### src/rtl/drive_free_rx_fifo_pkg.sv
// rtl/drive_free_rx_fifo_pkg.sv - shared types and sizing helpers for the drive/free receiver
package drive_free_rx_fifo_pkg;

    typedef enum logic [1:0] {
        ST_IDLE      = 2'd0,
        ST_FULL_WAIT = 2'd1,
        ST_FREE      = 2'd2
    } rx_state_e;

    // Occupancy must represent 0..depth inclusive, hence one bit more than the pointers.
    function automatic int count_width(input int depth);
        return $clog2(depth) + 1;
    endfunction

endpackage

### src/rtl/drive_free_rx_fifo_if.sv
// rtl/drive_free_rx_fifo_if.sv - upstream drive/free handshake plus downstream valid/ready stream
interface drive_free_rx_fifo_if #(
    parameter int DATA_WIDTH = 32,
    parameter int DEPTH      = 4
);
    logic                                               i_drive;
    logic [DATA_WIDTH-1:0]                              i_data;
    logic                                               o_free;
    logic                                               o_valid;
    logic [DATA_WIDTH-1:0]                              o_data;
    logic                                               i_ready;
    logic [drive_free_rx_fifo_pkg::count_width(DEPTH)-1:0] o_count;
    logic                                               o_overrun;

    modport master (
        output i_drive, i_data, i_ready,
        input  o_free, o_valid, o_data, o_count, o_overrun
    );

    modport slave (
        input  i_drive, i_data, i_ready,
        output o_free, o_valid, o_data, o_count, o_overrun
    );
endinterface

### src/rtl/drive_free_rx_fifo_fifo.sv
// rtl/drive_free_rx_fifo_fifo.sv - first-word-fall-through FIFO with registered head word
module rx_sync_fifo
    import drive_free_rx_fifo_pkg::*;
#(
    parameter int DATA_WIDTH = 32,
    parameter int DEPTH      = 4
) (
    input  logic                           clk,
    input  logic                           rst,
    input  logic                           push,
    input  logic [DATA_WIDTH-1:0]          wdata,
    input  logic                           pop,
    output logic [DATA_WIDTH-1:0]          rdata,
    output logic                           valid,
    output logic [count_width(DEPTH)-1:0]  count,
    output logic                           full,
    output logic                           empty
);
    localparam int AW = $clog2(DEPTH);
    localparam int CW = count_width(DEPTH);

    logic [DATA_WIDTH-1:0] mem [DEPTH];
    logic [AW-1:0]         rd_ptr;
    logic [AW-1:0]         wr_ptr;
    logic [CW-1:0]         count_q;
    logic [DATA_WIDTH-1:0] head_q;
    logic                  do_push;
    logic                  do_pop;

    assign empty   = (count_q == '0);
    assign full    = (count_q == CW'(DEPTH));
    assign do_pop  = pop & ~empty;
    assign do_push = push & (~full | do_pop);
    assign count   = count_q;
    assign valid   = ~empty;
    assign rdata   = head_q;

    always_ff @(posedge clk) begin
        if (rst) begin
            rd_ptr  <= '0;
            wr_ptr  <= '0;
            count_q <= '0;
            head_q  <= '0;
        end else begin
            if (do_push) begin
                mem[wr_ptr] <= wdata;
                wr_ptr      <= wr_ptr + 1'b1;
            end
            if (do_pop) begin
                rd_ptr <= rd_ptr + 1'b1;
            end
            unique case ({do_push, do_pop})
                2'b10:   count_q <= count_q + 1'b1;
                2'b01:   count_q <= count_q - 1'b1;
                default: count_q <= count_q;
            endcase
            // The head register only moves when a new word becomes the head, so it holds when empty.
            if (do_pop) begin
                if (count_q > CW'(1)) begin
                    head_q <= mem[rd_ptr + 1'b1];
                end else if (do_push) begin
                    head_q <= wdata;
                end
            end else if (empty && do_push) begin
                head_q <= wdata;
            end
        end
    end
endmodule

### src/rtl/drive_free_rx_fifo.sv
// rtl/drive_free_rx_fifo.sv - clocked receiver for the drive/free bundled-data handshake
module drive_free_rx_fifo
    import drive_free_rx_fifo_pkg::*;
#(
    parameter int DATA_WIDTH  = 32,
    parameter int DEPTH       = 4,
    parameter int SYNC_STAGES = 2,
    parameter int FREE_CYCLES = 2
) (
    input  logic                 clk,
    input  logic                 rst,
    drive_free_rx_fifo_if.slave  bus
);
    localparam int CW  = count_width(DEPTH);
    localparam int FCW = $clog2(FREE_CYCLES + 1);

    logic [SYNC_STAGES-1:0] sync_q;
    logic [SYNC_STAGES-1:0] sync_vld_q;
    logic                   prev_q;
    logic                   armed_q;
    logic                   pending_q;
    logic                   overrun_q;
    logic                   free_q;
    logic [FCW-1:0]         free_cnt_q;
    rx_state_e              state_q;

    logic                   rise;
    logic                   push;
    logic                   pop_now;
    logic [DATA_WIDTH-1:0]  fifo_data;
    logic                   fifo_valid;
    logic [CW-1:0]          fifo_count;
    logic                   fifo_full;
    logic                   fifo_empty;

    rx_sync_fifo #(
        .DATA_WIDTH (DATA_WIDTH),
        .DEPTH      (DEPTH)
    ) u_fifo (
        .clk   (clk),
        .rst   (rst),
        .push  (push),
        .wdata (bus.i_data),
        .pop   (bus.i_ready),
        .rdata (fifo_data),
        .valid (fifo_valid),
        .count (fifo_count),
        .full  (fifo_full),
        .empty (fifo_empty)
    );

    // A drive level already high when reset lifts is not a token; edges count only once a low was seen.
    assign rise    = armed_q & sync_q[SYNC_STAGES-1] & ~prev_q;
    assign pop_now = bus.i_ready & ~fifo_empty;
    assign push    = pending_q & (state_q != ST_FREE)
                   & (~fifo_full | ((state_q == ST_FULL_WAIT) & pop_now));

    always_ff @(posedge clk) begin
        if (rst) begin
            sync_q     <= '0;
            sync_vld_q <= '0;
            prev_q     <= 1'b0;
            armed_q    <= 1'b0;
            pending_q  <= 1'b0;
            overrun_q  <= 1'b0;
            free_q     <= 1'b0;
            free_cnt_q <= '0;
            state_q    <= ST_IDLE;
        end else begin
            sync_q     <= {sync_q[SYNC_STAGES-2:0], bus.i_drive};
            sync_vld_q <= {sync_vld_q[SYNC_STAGES-2:0], 1'b1};
            prev_q     <= sync_q[SYNC_STAGES-1];
            if (sync_vld_q[SYNC_STAGES-1] && !sync_q[SYNC_STAGES-1]) begin
                armed_q <= 1'b1;
            end
            if (rise && pending_q) begin
                overrun_q <= 1'b1;
            end
            if (rise && !pending_q) begin
                pending_q <= 1'b1;
            end else if (push) begin
                pending_q <= 1'b0;
            end
            case (state_q)
                ST_IDLE, ST_FULL_WAIT: begin
                    if (push) begin
                        free_q     <= 1'b1;
                        free_cnt_q <= FCW'(FREE_CYCLES - 1);
                        state_q    <= ST_FREE;
                    end else if (pending_q && fifo_full) begin
                        state_q <= ST_FULL_WAIT;
                    end
                end
                ST_FREE: begin
                    if (free_cnt_q == '0) begin
                        free_q  <= 1'b0;
                        state_q <= ST_IDLE;
                    end else begin
                        free_cnt_q <= free_cnt_q - 1'b1;
                    end
                end
                default: state_q <= ST_IDLE;
            endcase
        end
    end

    assign bus.o_free    = free_q;
    assign bus.o_valid   = fifo_valid;
    assign bus.o_data    = fifo_data;
    assign bus.o_count   = fifo_count;
    assign bus.o_overrun = overrun_q;
endmodule

### src/flat_wrapper.sv
// flat-port wrapper written by rule: the top's interface ports become plain ports
module drive_free_rx_fifo_flat import drive_free_rx_fifo_pkg::*;
#(
    parameter int DATA_WIDTH  = 32,
    parameter int DEPTH       = 4,
    parameter int SYNC_STAGES = 2,
    parameter int FREE_CYCLES = 2
)
  (clk, rst, bus_i_drive, bus_i_data, bus_i_ready, bus_o_free, bus_o_valid, bus_o_data, bus_o_count, bus_o_overrun);
  drive_free_rx_fifo_if #(.DATA_WIDTH(DATA_WIDTH), .DEPTH(DEPTH)) bus_i ();
  input  logic clk;
  input  logic rst;
  input wire logic [$bits(bus_i.i_drive)-1:0] bus_i_drive;
  input wire logic [$bits(bus_i.i_data)-1:0] bus_i_data;
  input wire logic [$bits(bus_i.i_ready)-1:0] bus_i_ready;
  output wire logic [$bits(bus_i.o_free)-1:0] bus_o_free;
  output wire logic [$bits(bus_i.o_valid)-1:0] bus_o_valid;
  output wire logic [$bits(bus_i.o_data)-1:0] bus_o_data;
  output wire logic [$bits(bus_i.o_count)-1:0] bus_o_count;
  output wire logic [$bits(bus_i.o_overrun)-1:0] bus_o_overrun;
  assign bus_i.i_drive = bus_i_drive;
  assign bus_i.i_data = bus_i_data;
  assign bus_i.i_ready = bus_i_ready;
  assign bus_o_free = bus_i.o_free;
  assign bus_o_valid = bus_i.o_valid;
  assign bus_o_data = bus_i.o_data;
  assign bus_o_count = bus_i.o_count;
  assign bus_o_overrun = bus_i.o_overrun;
  drive_free_rx_fifo #(.DATA_WIDTH(DATA_WIDTH), .DEPTH(DEPTH), .SYNC_STAGES(SYNC_STAGES), .FREE_CYCLES(FREE_CYCLES)) u_core (.clk(clk), .rst(rst), .bus(bus_i));
endmodule
### config.mk
export PLATFORM = ihp-sg13g2
export DESIGN_NAME = drive_free_rx_fifo_flat
export DESIGN_NICKNAME = d
export VERILOG_FILES = /design/src/rtl/drive_free_rx_fifo_pkg.sv /design/src/rtl/drive_free_rx_fifo_if.sv /design/src/rtl/drive_free_rx_fifo_fifo.sv /design/src/rtl/drive_free_rx_fifo.sv /design/src/flat_wrapper.sv
export SDC_FILE = /design/constraint.sdc
export NUM_CORES = 1
export LEC_CHECK = 0
export CAP_MARGIN = 40
export CORE_MARGIN = 20
export CORE_UTILIZATION = 40
export CTS_CLUSTER_DIAMETER = 80
export DETAILED_ROUTE_END_ITERATION = 16
export DONT_BUFFER_PORTS = 1
export PLACE_DENSITY = 0.66
export SYNTH_ARGS = -nofsm -noshare
export SYNTH_HDL_FRONTEND = slang
export SYNTH_SLANG_ARGS = --single-unit
### constraint.sdc
create_clock -name clk -period 2.05 [get_ports clk]
set_input_delay 0.41 -clock clk [delete_from_list [all_inputs] [get_ports clk]]
set_output_delay 0.41 -clock clk [all_outputs]
set_load 0.05 [all_outputs]
### ihp-sg13g2_excerpts/config.mk
# Some lines of ihp-sg13g2/config.mk
# The design's config.mk overrides what is set with ?=.
export DONT_USE_CELLS += \
sg13g2_lgcp_1 \
sg13g2_sighold \
sg13g2_slgcp_1 \
sg13g2_dfrbp_2
export CORE_MARGIN ?= 17.5
export PLACE_DENSITY ?= 0.65
export MIN_ROUTING_LAYER    ?= Metal2
export MAX_ROUTING_LAYER    ?= Metal5
### ihp-sg13g2_excerpts/tech.lef
# Some lines of ihp-sg13g2/lef/sg13g2_tech.lef
LAYER Metal1
  TYPE ROUTING ;
  DIRECTION HORIZONTAL ;
  PITCH 0.42 ;
  WIDTH 0.16 ;
END Metal1
LAYER Metal2
  TYPE ROUTING ;
  DIRECTION VERTICAL ;
  PITCH 0.48 ;
  WIDTH 0.20 ;
END Metal2
LAYER Metal3
  TYPE ROUTING ;
  DIRECTION HORIZONTAL ;
  PITCH 0.42 ;
  WIDTH 0.20 ;
END Metal3
LAYER Metal4
  TYPE ROUTING ;
  DIRECTION VERTICAL ;
  PITCH 0.48 ;
  WIDTH 0.20 ;
END Metal4
LAYER Metal5
  TYPE ROUTING ;
  DIRECTION HORIZONTAL ;
  PITCH 0.42 ;
  WIDTH 0.20 ;
END Metal5
# Some lines of ihp-sg13g2/lef/sg13g2_stdcell.lef
SITE CoreSite
  CLASS CORE ;
  SIZE 0.48 BY 3.78 ;
END CoreSite
### ihp-sg13g2_excerpts/setRC.tcl
# Some lines of ihp-sg13g2/setRC.tcl
# Resistance in kohm and capacitance in pF, per um of wire. Final timing uses extracted values instead.
set_layer_rc -layer Metal2 -resistance 2.53519E-03 -capacitance 1.69121E-04
set_layer_rc -layer Metal3 -resistance 1.54329E-03 -capacitance 1.82832E-04
set_layer_rc -layer Metal4 -resistance 6.31424E-04 -capacitance 1.66454E-04
set_layer_rc -layer Metal5 -resistance 6.84051E-04 -capacitance 8.57431E-05
set_wire_rc -signal -resistance 2.07259E-03 -capacitance 1.73072E-04
set_wire_rc -clock -resistance 2.48603E-03 -capacitance 1.44812E-04
### ihp-sg13g2_excerpts/cells.lib
/* An excerpt, not the whole library; the values are those that the flow read. Cells: for some kinds
   of gate, the type with the most total area after synthesis of run 1. Some cells of the worst
   setup path after layout of run 1 are included. Some of that path's arcs have their delay table,
   in full. The other tables are samples, cut to their first index points. Everything else is left
   out. */
/* ihp-sg13g2/lib/sg13g2_stdcell_typ_1p20V_25C.lib */
library (sg13g2_stdcell_typ_1p20V_25C) {
  delay_model : table_lookup;
  capacitive_load_unit (1,pf);
  leakage_power_unit : "1pW";
  time_unit : "1ns";
  voltage_unit : "1V";
  nom_temperature : 25;
  nom_voltage : 1.2;
  operating_conditions (sg13g2_stdcell_typ_1p20V_25C) {
    process : 1;
    temperature : 25;
    voltage : 1.2;
  }
  lu_table_template (TIMING_DELAY_7x7ds1) {
    variable_1 : input_net_transition;
    variable_2 : total_output_net_capacitance;
  }
  power_lut_template (passive_POWER_7x1ds1) {
    variable_1 : input_transition_time;
  }
  cell (sg13g2_buf_1) {
    area : 7.2576;
    pin (X) {
      direction : "output";
      function : "A";
      timing () {
        related_pin : "A";
        timing_sense : positive_unate;
        timing_type : combinational;
        cell_rise (TIMING_DELAY_7x7ds1) {
          index_1 ("0.0186, 0.0966, 0.174, 0.3294, 0.6408, 1.263, 2.5074");
          index_2 ("0.001, 0.0234, 0.039, 0.0648, 0.108, 0.18, 0.3");
          values ( \
            "0.0497009, 0.115315, 0.158891, 0.230819, 0.350969, 0.551218, 0.884669", \
            "0.0829743, 0.149228, 0.192875, 0.26469, 0.385024, 0.585176, 0.91895", \
            "0.103788, 0.170779, 0.214343, 0.286279, 0.406452, 0.606907, 0.940268", \
            "0.132908, 0.202704, 0.246186, 0.317797, 0.437829, 0.63809, 0.971759", \
            "0.172056, 0.249008, 0.292117, 0.363637, 0.483223, 0.683356, 1.01661", \
            "0.224761, 0.315172, 0.358203, 0.429152, 0.5489, 0.747993, 1.08054", \
            "0.295565, 0.406667, 0.45348, 0.525325, 0.64542, 0.845755, 1.1786" \
          );
        }
      }
    }
    pin (A) {
      direction : "input";
      capacitance : 0.00226339;
    }
  }
  cell (sg13g2_dfrbpq_1) {
    area : 48.9888;
    cell_leakage_power : 510.516;
    pin (Q) {
      direction : "output";
      function : "IQ";
      timing () {
        related_pin : "CLK";
        timing_sense : non_unate;
        timing_type : rising_edge;
        cell_fall (TIMING_DELAY_7x7ds1) {
          index_1 ("0.0186, 0.0966, 0.174, 0.3294, 0.6408, 1.263, 2.5074");
          index_2 ("0.001, 0.0234, 0.039, 0.0648, 0.108, 0.18, 0.3");
          values ( \
            "0.154285, 0.209118, 0.243731, 0.300859, 0.396453, 0.555453, 0.820278", \
            "0.191894, 0.246853, 0.281603, 0.338701, 0.434144, 0.593605, 0.857955", \
            "0.217177, 0.272107, 0.306819, 0.363899, 0.459339, 0.618299, 0.883161", \
            "0.253708, 0.308658, 0.343414, 0.400468, 0.495945, 0.654813, 0.919667", \
            "0.304544, 0.359502, 0.394272, 0.451322, 0.546755, 0.705678, 0.97054", \
            "0.373717, 0.428682, 0.463415, 0.520528, 0.615938, 0.774976, 1.03977", \
            "0.460282, 0.51517, 0.549932, 0.607023, 0.702482, 0.861511, 1.12629" \
          );
        }
      }
    }
    pin (CLK) {
      direction : "input";
      capacitance : 0.00276968;
      internal_power () {
        rise_power (passive_POWER_7x1ds1) {
          index_1 ("0.0186, 0.0966");
          values ( \
            "0.0110468, 0.0106605" \
          );
        }
      }
    }
    pin (D) {
      direction : "input";
      capacitance : 0.00141962;
    }
    pin (RESET_B) {
      direction : "input";
      capacitance : 0.00508666;
    }
    ff (IQ,IQN) {
      clear : "RESET_B'";
      clocked_on : "CLK";
      next_state : "D";
    }
  }
  cell (sg13g2_mux2_1) {
    area : 18.144;
    cell_leakage_power : 246.339;
    pin (X) {
      direction : "output";
      function : "(!S*A0)+(S*A1)";
    }
    pin (A0) {
      direction : "input";
      capacitance : 0.00278055;
    }
    pin (A1) {
      direction : "input";
      capacitance : 0.00288461;
    }
    pin (S) {
      direction : "input";
      capacitance : 0.00505031;
    }
  }
  cell (sg13g2_o21ai_1) {
    area : 9.072;
    cell_leakage_power : 126.64;
    pin (Y) {
      direction : "output";
      function : "!((A1+A2)*B1)";
    }
    pin (A1) {
      direction : "input";
      capacitance : 0.00337155;
    }
    pin (A2) {
      direction : "input";
      capacitance : 0.0033406;
    }
    pin (B1) {
      direction : "input";
      capacitance : 0.00320963;
    }
  }
}
# After elaboration in Yosys (flattened, before gate mapping)
# Memories as Yosys holds them, arrays and structs flattened.
# Cells that the tools add are included.
[totals]
regBits = 52
mem_bits_rw = 128
in_bits = 36
elab_cells = 84
memories = 1
[op_classes]
add_sub_neg = 5
n_lt_le_gt_ge = 1
eq_ne = 11
mux = 21
bitwise_logic = 12
n_reduce_logical = 19
[memory_table]
columns = ["memory", "words", "word_bits", "rd", "rd_clocked_by_memory_dff", "wr", "line_no", "source"]
rows = [
  ["u_core.u_fifo.mem", 4, 32, 1, 0, 1, "drive_free_rx_fifo_fifo.sv:22", "logic [DATA_WIDTH-1:0] mem [DEPTH];"],
]
[op_table]
columns = ["cell", "n"]
rows = [
  ["32-bit two-way mux", 4],
  ["2-bit two-way mux", 5],
  ["1-bit two-way mux", 8],
  ["2-bit case mux with 2 select lines", 2],
  ["2-bit nonzero test", 4],
  ["1-bit AND", 7],
  ["2-bit inequality test, second input constant", 3],
  ["3-bit case mux with 2 select lines", 1],
  ["3-bit AND reduction", 2],
  ["1-bit logical AND", 5],
  ["2-bit by 1-bit adder with 2-bit output, second input constant", 2],
  ["2-bit by 1-bit == test with 1-bit output, second input constant", 2],
  ["2-bit == test, second input constant", 2],
  ["2-bit zero test", 2],
  ["2-bit AND reduction", 2],
  ["3-bit by 1-bit adder with 3-bit output, second input constant", 1],
  ["3-bit == test, second input constant", 1],
  ["3-bit by 1-bit > comparator with 1-bit output, second input constant", 1],
  ["3-bit zero test", 1],
  ["3-bit by 2-bit inequality test with 1-bit output, second input constant", 1],
  ["3-bit inequality test, second input constant", 1],
  ["1-bit inverter", 3],
  ["3-bit by 1-bit subtractor with 3-bit output, second input constant", 1],
  ["1-bit zero test", 2],
  ["other kinds (5)", 6],
]

# Logic depth before layout (Yosys ltp)
# Gate-level depths: netlist of run 1.
[logic_depth]
word_depth = 10
depth_mapped = 9
ltp_nobuf = 4

# Cells and area by module
# Synthesis of run 1 repeated with hierarchy kept, for this count alone.
[unflattened]
cells_unflattened = 600
area_unflattened_um2 = 15010.5
[by_module_without_submodules]
columns = ["mod", "n_inst", "cells_per_inst", "area_each_um2", "seq_area_each_um2"]
rows = [
  ["rx_sync_fifo", 1, 551, 14056.1, 8181.1],
  ["drive_free_rx_fifo", 1, 49, 954.3, 636.9],
]

# Least setup slack after synthesis of run 1
# No wires, ideal clock.
[synth_path]
path_type = "reg-to-reg"
start = "register u_core.u_fifo.count_q[1], in the netlist u_core.u_fifo.count[1]"
end = "register u_core.u_fifo.head_q[0], in the netlist u_core.u_fifo.rdata[0]"
setup_time_ns = 0.129
arrival_ns = 1.359
setup_slack_ns = 0.562
stages_incl_launch_ff = 10
path_buffers = 5
synth_period_minus_slack_ns = 1.488
cell_sequence = "dfrbpq_1 buf_8 or3_1 buf_1 nor2b_1 buf_4 or3_1 buf_2 buf_2 o21ai_1"
[synth_via]
elab_chain_len = 10
word_cells_on_any_way = 17
classes_between = "1 x order compare; 2 x eq/ne; 2 x mux; 8 x bitwise; 4 x reduce/logical"
[synth_rtl]
columns = ["element", "line_no", "source"]
rows = [
  ["start: declaration", "drive_free_rx_fifo_fifo.sv:25", "logic [CW-1:0] count_q;"],
  ["start signal: assignment", "drive_free_rx_fifo_fifo.sv:53", "2'b10: count_q <= count_q + 1'b1;"],
  ["start signal: assignment", "drive_free_rx_fifo_fifo.sv:54", "2'b01: count_q <= count_q - 1'b1;"],
  ["start signal: assignment", "drive_free_rx_fifo_fifo.sv:55", "default: count_q <= count_q;"],
  ["3-bit zero test (*)", "drive_free_rx_fifo_fifo.sv:30", "assign empty = (count_q == '0);"],
  ["1-bit inverter (*)", "-", ""],
  ["via bus_o_valid", "flat_wrapper.sv:17", "output wire logic [$bits(bus_i.o_valid)-1:0] bus_o_valid;"],
  ["1-bit AND (*)", "drive_free_rx_fifo_fifo.sv:32, drive_free_rx_fifo.sv:54", ""],
  ["1-bit AND", "drive_free_rx_fifo.sv:56", "& (~fifo_full | ((state_q == ST_FULL_WAIT) & pop_now));"],
  ["1-bit bitwise OR", "drive_free_rx_fifo.sv:56", ""],
  ["1-bit AND", "drive_free_rx_fifo.sv:56", ""],
  ["1-bit AND", "drive_free_rx_fifo_fifo.sv:33", "assign do_push = push & (~full | do_pop);"],
  ["1-bit logical AND", "drive_free_rx_fifo_fifo.sv:64", "end else if (empty && do_push) begin"],
  ["2-bit nonzero test (no line)", "-", ""],
  ["2-bit AND reduction (no line)", "-", ""],
  ["end signal: assignment", "drive_free_rx_fifo_fifo.sv:60", "head_q <= mem[rd_ptr + 1'b1];"],
  ["end signal: assignment", "drive_free_rx_fifo_fifo.sv:62", "head_q <= wdata;"],
  ["end signal: assignment", "drive_free_rx_fifo_fifo.sv:65", "head_q <= wdata;"],
  ["end: declaration", "drive_free_rx_fifo_fifo.sv:26", "logic [DATA_WIDTH-1:0] head_q;"],
]
# The timed path passes the listed nets; every way through them passes the cells marked *.
# A chain may end at the register's enable or synchronous reset.

# Worst setup path after layout of run 1
[layout_path]
start = "register u_core.u_fifo.count_q[1], in the netlist u_core.u_fifo.count[1]"
end = "register u_core.u_fifo.head_q[9], in the netlist u_core.u_fifo.rdata[9]"
[layout_via]
elab_chain_len = 10
word_cells_on_any_way = 17
classes_between = "1 x order compare; 2 x eq/ne; 2 x mux; 8 x bitwise; 4 x reduce/logical"
[layout_rtl]
columns = ["element", "line_no"]
rows = [
  ["3-bit zero test", "drive_free_rx_fifo_fifo.sv:30"],
  ["1-bit inverter", "drive_free_rx_fifo_fifo.sv:32, drive_free_rx_fifo.sv:54"],
  ["1-bit AND", "drive_free_rx_fifo_fifo.sv:32, drive_free_rx_fifo.sv:54"],
  ["1-bit AND", "drive_free_rx_fifo.sv:56"],
  ["1-bit bitwise OR", "drive_free_rx_fifo.sv:56"],
  ["1-bit AND", "drive_free_rx_fifo.sv:56"],
  ["1-bit AND", "drive_free_rx_fifo_fifo.sv:33"],
  ["1-bit logical AND", "drive_free_rx_fifo_fifo.sv:64"],
  ["2-bit nonzero test (no line)", "-"],
  ["2-bit AND reduction (no line)", "-"],
]
# Parallel ways exist; a longest one is shown, timed or not.

# Use of the excerpt's cells after synthesis of run 1
[synth_cell_usage]
columns = ["cell", "n", "area_um2"]
rows = [
  ["dfrbpq_1", 180, 8818.0],
  ["mux2_1", 192, 3483.6],
  ["o21ai_1", 72, 653.2],
  ["buf_1", 36, 261.3],
  ["other types (26)", 203, 2282.5],
  ["total", 683, 15498.6],
]

# Cell delays on the worst setup path of the routed design of run 1
# Extracted parasitics: loads include the wires, and delays are computed at the effective capacitance, not at the whole load.
[layout_launch]
path_type = "reg-to-reg"
launch_clock_arrival_ns = 0.3679
[layout_arcs]
columns = ["cell", "arc", "edge_in_out", "wire_delay_in_ns", "in_slew_ns", "fanout", "load_cap_pF", "cell_delay_ns", "out_arrival_ns"]
rows = [
  ["dfrbpq_1", "CLK->Q", "rise->fall", 0.0000, 0.0267, 8, 0.0347, 0.2378, 0.6057],
  ["or2_1", "A->X", "fall->fall", 0.0007, 0.1118, 7, 0.0449, 0.2406, 0.8470],
  ["a21oi_2", "B1->Y", "fall->rise", 0.0008, 0.1485, 8, 0.0505, 0.2455, 1.0934],
  ["or3_1", "C->X", "rise->rise", 0.0005, 0.2341, 6, 0.0533, 0.2795, 1.3734],
  ["buf_2", "A->X", "rise->rise", 0.0016, 0.2207, 8, 0.0571, 0.2156, 1.5907],
  ["buf_1", "A->X", "rise->rise", 0.0009, 0.1238, 8, 0.0457, 0.2181, 1.8097],
  ["o21ai_1", "A1->Y", "rise->fall", 0.0015, 0.1910, 1, 0.0028, 0.1018, 1.9129],
]
[layout_capture]
arrival_ns = 1.9130
required_ns = 2.2930
setup_slack_ns = 0.3800

==> results.txt, run 1 <==
The flow ran to the end, but the final reports show violations. The checks that failed: fanout limit. The number of buffers inserted during clock tree synthesis came out at 49.

The logs give 58.0% for the power share of the sequential group and 599 MHz for the highest clock rate. At the worst endpoint, the arrival time is 1910 ps. No sink is reached through more buffers than the 3 on the longest clock path. Once the clock tree was built, the setup fixing pass inserted 0 buffers.

The tools report the number of DRC violations after detailed routing as 0. The worst hold path startpoint is rst. The clock power share is 39.4%, and the worst ir drop on vdd is 6750 uV. The final route contains 5518 vias. The fraction of post-synthesis cell area in the top cell type by area works out to 56.9%.

The sink of the worst hold path is u_core.u_fifo.wr_ptr[0]$_SDFFE_PP0P_. The final hold violation count came out at 0. After synthesis the netlist holds a flip-flop and latch count of 180. Buffers placed on the I/O ports in this run total 0. For the final database, setup skew stands at 6.40 ps. The switching part of the total is 14.8%.

The internal power contribution is 0.00748 W. The number of antenna violations at the first check in global routing was 0; the CTS clock-pin slew for the worst setup and hold paths was 30 ps. From left edge to right edge, the die measures 237 um. After synthesis, the cell types taking the most area are sg13g2_dfrbpq_1 57%, sg13g2_mux2_1 22%, sg13g2_o21ai_1 4.2%.

After floorplanning, the core was divided into 51 placement rows. Post-route standard cell area excluding fillers: 0.0183 sq mm. Placer congestion estimate: 0.481. For this run the aggregate overflow at the end of global routing stands at 0. Count of maximum capacitance violations: 0.

The tree is rooted in a sg13g2_buf_8. The most used flip-flop cell after synthesis was sg13g2_dfrbpq_1. After clock tree synthesis, the flow added hold-fix buffers numbering 0. The global-route wire length before repair came out at 42.0 mm. In the final design database the tool counted 957 nets.

For the finished layout, the period the worst path requires is 1670 ps. The first detailed-routing pass ran for 5 iterations. The die covers 0.0561 sq mm.

Synthesis handed over a netlist of 683 instances. On the critical path, the stage with the largest delay is an instance of sg13g2_or3_1. The analysis attributes to cell leakage a power of 1330 nW. The detailed router finished its first iteration with 207 violations. The reg-to-reg critical path endpoint is u_core.u_fifo.rdata[9]$_SDFFE_PP0P_.

Overall die height: 237 um. Per report_power, the combinational group accounts for 2.6% of the total. The commonest cells after synthesis are 192 x sg13g2_mux2_1, 180 x sg13g2_dfrbpq_1, 72 x sg13g2_o21ai_1.

Setup repair after global routing left no endpoint under its margin. Tap insertion was completed with 0 tapcells. The worst-case reg-to-reg path depth was 6. The worst hold path belongs to the class in -> reg.

For the worst setup path, the data required time is 2290 ps. The largest single stage delay on the critical path is 280 ps. Gates resized during post-CTS repair numbered 0.

Setup violations remaining at the end of the flow were counted as 0. Traced cell by cell, the critical path runs through or2_1 > a21oi_2 > or3_1 > buf_2 > buf_1 > o21ai_1. TritonCTS built the clock tree. Dividing the synthesized area by the synthesized cell count gives 22.7 sq um.

The average wire length per cell after detail routing was 29.2 um. The aggregate global-route resource usage is 6.58%. The source of the worst register-to-register timing path is u_core.u_fifo.count[1]$_SDFFE_PP0P_.

The number of global-route vias before repair was 5886. The detail route stage leaves a number of antenna-violating nets equal to 0. The area growth from synthesis to layout is 18.1%.

Nature of the critical path startpoint: a flop. Wires add up to 27.2 mm. The net switching power is 0.00130 W, and the worst-skew pair later-pin latency is 370 ps. Cells with a size suffix above 1 make up 7.09% of the layout. The largest net degree at the start of global routing came out at 55. The reg-to-reg setup timing slack was 380 ps; the depth of the CTS H-tree was 5. For this design the top-level I/O count stands at 74. Dividing the detail-routed via count by the number of cells gives 5.93. The largest area contributor in the netlist was sg13g2_dfrbpq_1. Power per unit of standard cell area: 480 mW/mm^2.

Summing all placed instances gives a cell area of 0.0167 sq mm. Detailed placement ended at an HPWL of 19.9 mm. The relative slew slack is 76.7%, and the number of clock sinks is 180.

The count of warnings emitted by yosys is 1. The type of the setup path with the least slack is reg -> reg. The repair_antennas step left the layout with diodes totalling 0. The number of max-fanout violations in the final report is 1.

The worst setup path is captured at a flop. The number of different library cells used by synthesis comes to 30. The run gives 41.0% as the effective utilization at floorplan. After synthesis the cells add up to 0.0155 sq mm.

Along the worst path, the maximum fanout reaches 8. The total core area was 0.0378 sq mm; the actual transition at the worst max-transition pin was 585 ps. The most frequently used cell type in the post-synthesis netlist was sg13g2_mux2_1.

Post-route fraction of the period consumed by the critical path: 81.5%. The share of the yosys chip area belonging to registers is 56.9%. The worst hold path stage count works out to 1. The logs give 0 for the number of max-slew violations in the final report and 0 ps for the sum of negative setup slack.
[power by group through the flow]
| stage | clock network [W] | logic (W) | registers, W |
|---|---|---|---|
| final | 0.00346 | 0.000227 | 0.00510 |
| after global placement | 0 | 0.000215 | 0.00514 |
| after CTS | 0.00349 | 0.000223 | 0.00510 |
| after global routing | 0.00365 | 0.000254 | 0.00511 |
| after floorplan | 0 | 0.000206 | 0.00511 |
| after detailed placement | 0 | 0.000220 | 0.00514 |
[cell type report]
class,instances,area [sq um]
clock buffers,49,1500
fillers,2123,19500
tie cells,180,1310
clock inverters,12,65.3
flip-flops and latches,180,8820
repair buffers,70,541
multi-input cells,434,6030
inverters,6,32.7
[layout by cell type, fill, tap and decap left out, drive strengths merged]
cell type / synthesis / routed
nand2: 8 / 8
nand2b: 4 / 4
and2: 2 / 2
nor2b: 39 / 39
a221oi: 32 / 32
nand3b: 3 / 3
a22oi: 1 / 1
tiehi: 1 / 180
nand3: 5 / 5
xnor2: 1 / 1
and4: 1 / 1
xor2: 2 / 2
or3: 2 / 2
nor4: 2 / 2
buf: 62 / 119
inv: 6 / 18
nor3: 9 / 9
mux2: 192 / 192
dfrbpq: 180 / 180
and3: 35 / 35
a21oi: 13 / 13
o21ai: 72 / 72
or2: 3 / 3
nor2: 8 / 8
[cell families after synthesis]
logic type | count (synthesis) | synth area share, %
flops | 180 | 56.9
other cells | 1 | 0.0468
simple gates | 121 | 8.08
compound gates | 118 | 8.08
mux | 192 | 22.5
buf+inv | 68 | 4.14
xor+xnor | 3 | 0.281
[critical path: cells and delay by family, from the launching register on]
family / cells / cell delay [ps]
flip-flops: 1 / 240
buffers and inverters: 2 / 440
AO/OA/AOI/OAI: 2 / 350
AND/OR/NAND/NOR: 2 / 520
[metal layers]
| metal | track usage, % | wire length (um) | vias up |
|---|---|---|---|
| Metal1 | - | - | 2928 |
| Metal2 | 15.6 | 14300 | 2525 |
| Metal3 | 11.2 | 12500 | 63 |
| Metal4 | 0 | 405 | 2 |
| Metal5 | 0 | 3 | - |
[worst max-delay path by stage]
stage	startpoint	endpoint	slack, ps	depth (start not counted)
floorplan	u_core.u_fifo.count[1]$_SDFFE_PP0P_	u_core.u_fifo.rdata[0]$_SDFFE_PP0P_	560	9
global placement	u_core.u_fifo.count[1]$_SDFFE_PP0P_	u_core.u_fifo.rdata[9]$_SDFFE_PP0P_	360	6
detailed placement	bus_i_ready	u_core.u_fifo.mem[3][4]$_DFFE_PP_	350	5
CTS	u_core.u_fifo.count[1]$_SDFFE_PP0P_	u_core.u_fifo.rdata[9]$_SDFFE_PP0P_	370	6
global route	u_core.u_fifo.count[1]$_SDFFE_PP0P_	u_core.u_fifo.rdata[9]$_SDFFE_PP0P_	210	6
finish	u_core.u_fifo.count[1]$_SDFFE_PP0P_	u_core.u_fifo.rdata[9]$_SDFFE_PP0P_	380	6
[state kept, by name, indices dropped and copies added, names as in the netlist]
register,cells
u_core.armed_q,1
u_core.bus.o_free,1
u_core.bus.o_overrun,1
u_core.free_cnt_q,2
u_core.pending_q,1
u_core.prev_q,1
u_core.state_q,2
u_core.sync_q,2
u_core.sync_vld_q,2
u_core.u_fifo.count,3
u_core.u_fifo.mem,128
u_core.u_fifo.rd_ptr,2
u_core.u_fifo.rdata,32
u_core.u_fifo.wr_ptr,2
[per-stage QoR]
step / util (%) / hold WS, ps / power [W] / setup WS, ps / std cells
global placement: 44.2 / 247 / 0.00535 / 360 / 870
global route: 48.3 / 93.3 / 0.00902 / 211 / 931
floorplan: - / 246 / 0.00532 / 562 / 862
detailed placement: 44.2 / 251 / 0.00536 / 352 / 870
finish: 48.3 / 116 / 0.00878 / 380 / 931
CTS: 48.3 / 111 / 0.00882 / 372 / 931
(Power assumes the default switching activity.)
==> inputs of run 2 (changes only) <==
Settings changed: PLACE_DENSITY 0.66 to 0.69.
Clock period 2.05 ns to 1.4 ns, I/O delays scaled along.
==> results.txt, run 2 (synthesis gave the netlist of run 1 again) <==
CTS placed an instance of sg13g2_buf_8 at the clock tree root. After layout, the worst path uses 91.0% of the clock period. VDD sags by at most 10300 uV.

Entering global routing, the biggest net connects 55 pins. The run gives 1310 nW as the static power due to leakage. After detailed routing, the average wire length per cell comes to 29.9 um.

In this run, CTS created clock tree buffers numbering 49. On the final layout, the worst clock skew is 17.3 ps. Summed over all failing endpoints, the final setup total negative slack is 0 ps.

The run gives 6.80% as the aggregate global-route resource usage. For this run, the post-layout net count is 989. Dividing the detail-routed via count by the number of cells gives 5.88. The tools report the global-route wire length before repair as 43.2 mm.

The die is 237 um tall. The global route total overflow is 0, and the number of global-route vias before repair is 6169. In this run the remaining antenna-violating nets after routing total 0.

In this run, placement finished with an instance count of 884. The final layout contains routed wiring with a total length of 28.7 mm. The worst hold path stage count came out at 1. The register containing the most flip-flops in the final layout is u_core.u_fifo.mem. In this run the power density over the cells is 684 mW/mm^2. For this configuration, the core starts out at a cell density of 41.0%.

The data arrival time of the worst path was 990 ps; the shortest period the worst path allows was 1270 ps. Setup violations remaining at the end of the flow were counted as 0. Sink of the worst hold path: u_core.sync_vld_q[0]$_DFF_P_. Detailed routing inserted a total of 5658 vias. The area growth from synthesis to final layout was 21.9%; the first-pass iteration count of the detailed router was 5.

The tools report the nature of the critical path startpoint as a flop. For the overall power consumption, the log shows 0.0129 W. The largest single stage delay on the critical path is 220 ps. The worst slack at placement is 70.2 ps. For this run, the number of standard cells in the final layout without fillers is 963. The tools report the number of antenna violations at the first check in global routing as 0. At the pin with the least slew margin, the transition time is 348 ps. The tools report the maximum number of buffers from clock root to sink as 3. The total core area is 0.0378 sq mm. The count of buffers inserted at the top-level ports was 0.

In this run the critical register-to-register path is launched from u_core.state_q[1]$_SDFFE_PP0P_. The worst setup path is captured at a primary output. Static timing analysis puts the maximum clock frequency at 785 MHz. The count of boundary I/O pins was 74; the tap cell count was 0. Of all nets on the critical path, the largest fanout is 8.

The number of antenna diodes in the final layout is 0. Once routing completed, OpenROAD measured the worst setup slack at 126 ps. The number of max-slew violations in the final report is 0. Leaving out fill and tap cells, the most frequent cell in the layout is sg13g2_mux2_1. Fill cells in the final layout number 2062.

The number of max-fanout violations in the final report was 2. The run gives 0 as the final hold violation count. The initial DRC count was 275; the flip-flop count of the largest register after layout was 128. The number of rows created at floorplan came out at 51.

The run finished, with violations left. Routability-driven placement finished with a final weighted congestion of 0.478. Walking the worst path, the cells encountered are or3_1 > buf_1. The logs give 0.00604 sq mm for the area taken by multi-input logic gates and 0.00882 sq mm for the area used by sequential logic in the layout. The startpoint of the most critical setup path is u_core.u_fifo.count[1]$_SDFFE_PP0P_.

The min-delay analysis places its worst path in the category in -> reg. After clock tree synthesis, the clock-pin slew on the worst setup and hold paths is 30 ps. The worst register-to-register path ends at u_core.u_fifo.mem[0][19]$_DFFE_PP_.

The later pin in the worst-skew pair is clocked with a latency of 380 ps. The die covers 0.0561 sq mm. The relative slew slack was 86.1%; the placed wire-length estimate after detailed placement was 20.4 mm.

The post-route netlist has 10.2% of its cells at a drive strength greater than 1. CTS built an H-tree with a depth of 5. The setup check on the worst reg-to-reg path leaves a slack of 130 ps. The die width is 237 um. The checks that failed: fanout limit.

Cell with the largest stage delay on the worst path: sg13g2_buf_1. The number of clock sinks was 180. The library cells used most frequently in the layout, excluding fill and tap cells, are 192 x sg13g2_mux2_1, 180 x sg13g2_tiehi, 178 x sg13g2_dfrbpq_1, 72 x sg13g2_o21ai_1, 45 x sg13g2_buf_1.

The tools report the worst hold path startpoint as rst. The worst-case reg-to-reg path depth is 6. The number of DRC violations after detailed routing is 0, and the data required time at the worst endpoint is 1120 ps. The critical path is of the reg -> out type. Max-cap violations in this run came to 0. TritonCTS built the clock tree.
==> run 2: changes by cell type in the layout (fill, tap and decap cells not counted), sizes merged <==
| cell | change |
|---|---|
| buf | +14 |
| dlygate4sd3 | +18 |
==> run 2: worst max-delay path, delay by kind of cell, from the launching register on <==
family / cells / cell delay, ps
simple gates: 1 / 180
buf+inv: 1 / 220
flops: 1 / 210
==> run 2: where the power goes <==
part / internal [W] / switching [W] / total (W)
sequential: 0.00735 / 0.000123 / 0.00747
clock: 0.00342 / 0.00165 / 0.00507
combinational: 0.000226 / 0.000161 / 0.000388
==> run 2: final cells by class <==
type	count	share of cell area [%]
timing repair buffer	102	5.95
clock inverter	12	0.346
inverter	6	0.173
sequential	180	46.7
multi-input combinational	434	32.0
clock buffer	49	7.96
tie	180	6.92
==> run 2: metrics by stage <==
step	util, %	hold WS (ps)	cell area (sq um)
final	49.9	13.0	18900
after floorplan	-	246	16800
after global routing	49.9	0.0499	18900
after global placement	44.9	249	17000
after CTS	49.1	4.95	18600
after detailed placement	44.9	251	17000
==> run 2: worst max-delay path by stage <==
| stage | endpoint | slack (ps) | cells past startpoint |
|---|---|---|---|
| CTS | u_core.u_fifo.mem[3][12]$_DFFE_PP_ | 80 | 6 |
| finish | bus_o_valid | 130 | 2 |
| global placement | u_core.u_fifo.mem[2][2]$_DFFE_PP_ | 90 | 6 |
| global route | u_core.u_fifo.mem[2][9]$_DFFE_PP_ | -1 | 6 |
| detailed placement | u_core.u_fifo.mem[2][21]$_DFFE_PP_ | 70 | 6 |
| floorplan | u_core.u_fifo.mem[2][10]$_DFFE_PP_ | 9 | 6 |
==> run 2: timing repair <==
action	in CTS	in global routing
setup buffers	0	0
setup endpoints to repair	0	67
endpoints found under the hold margin	1	70
hold buffers	1	17
gates resized for setup	0	13
==> run 2: routing by layer <==
layer	track usage [%]	wire length [um]	vias to the layer above
Metal1	-	-	2992
Metal2	16.0	14900	2594
Metal3	11.4	13000	72
Metal4	0.274	806	0
Metal5	0	0	-
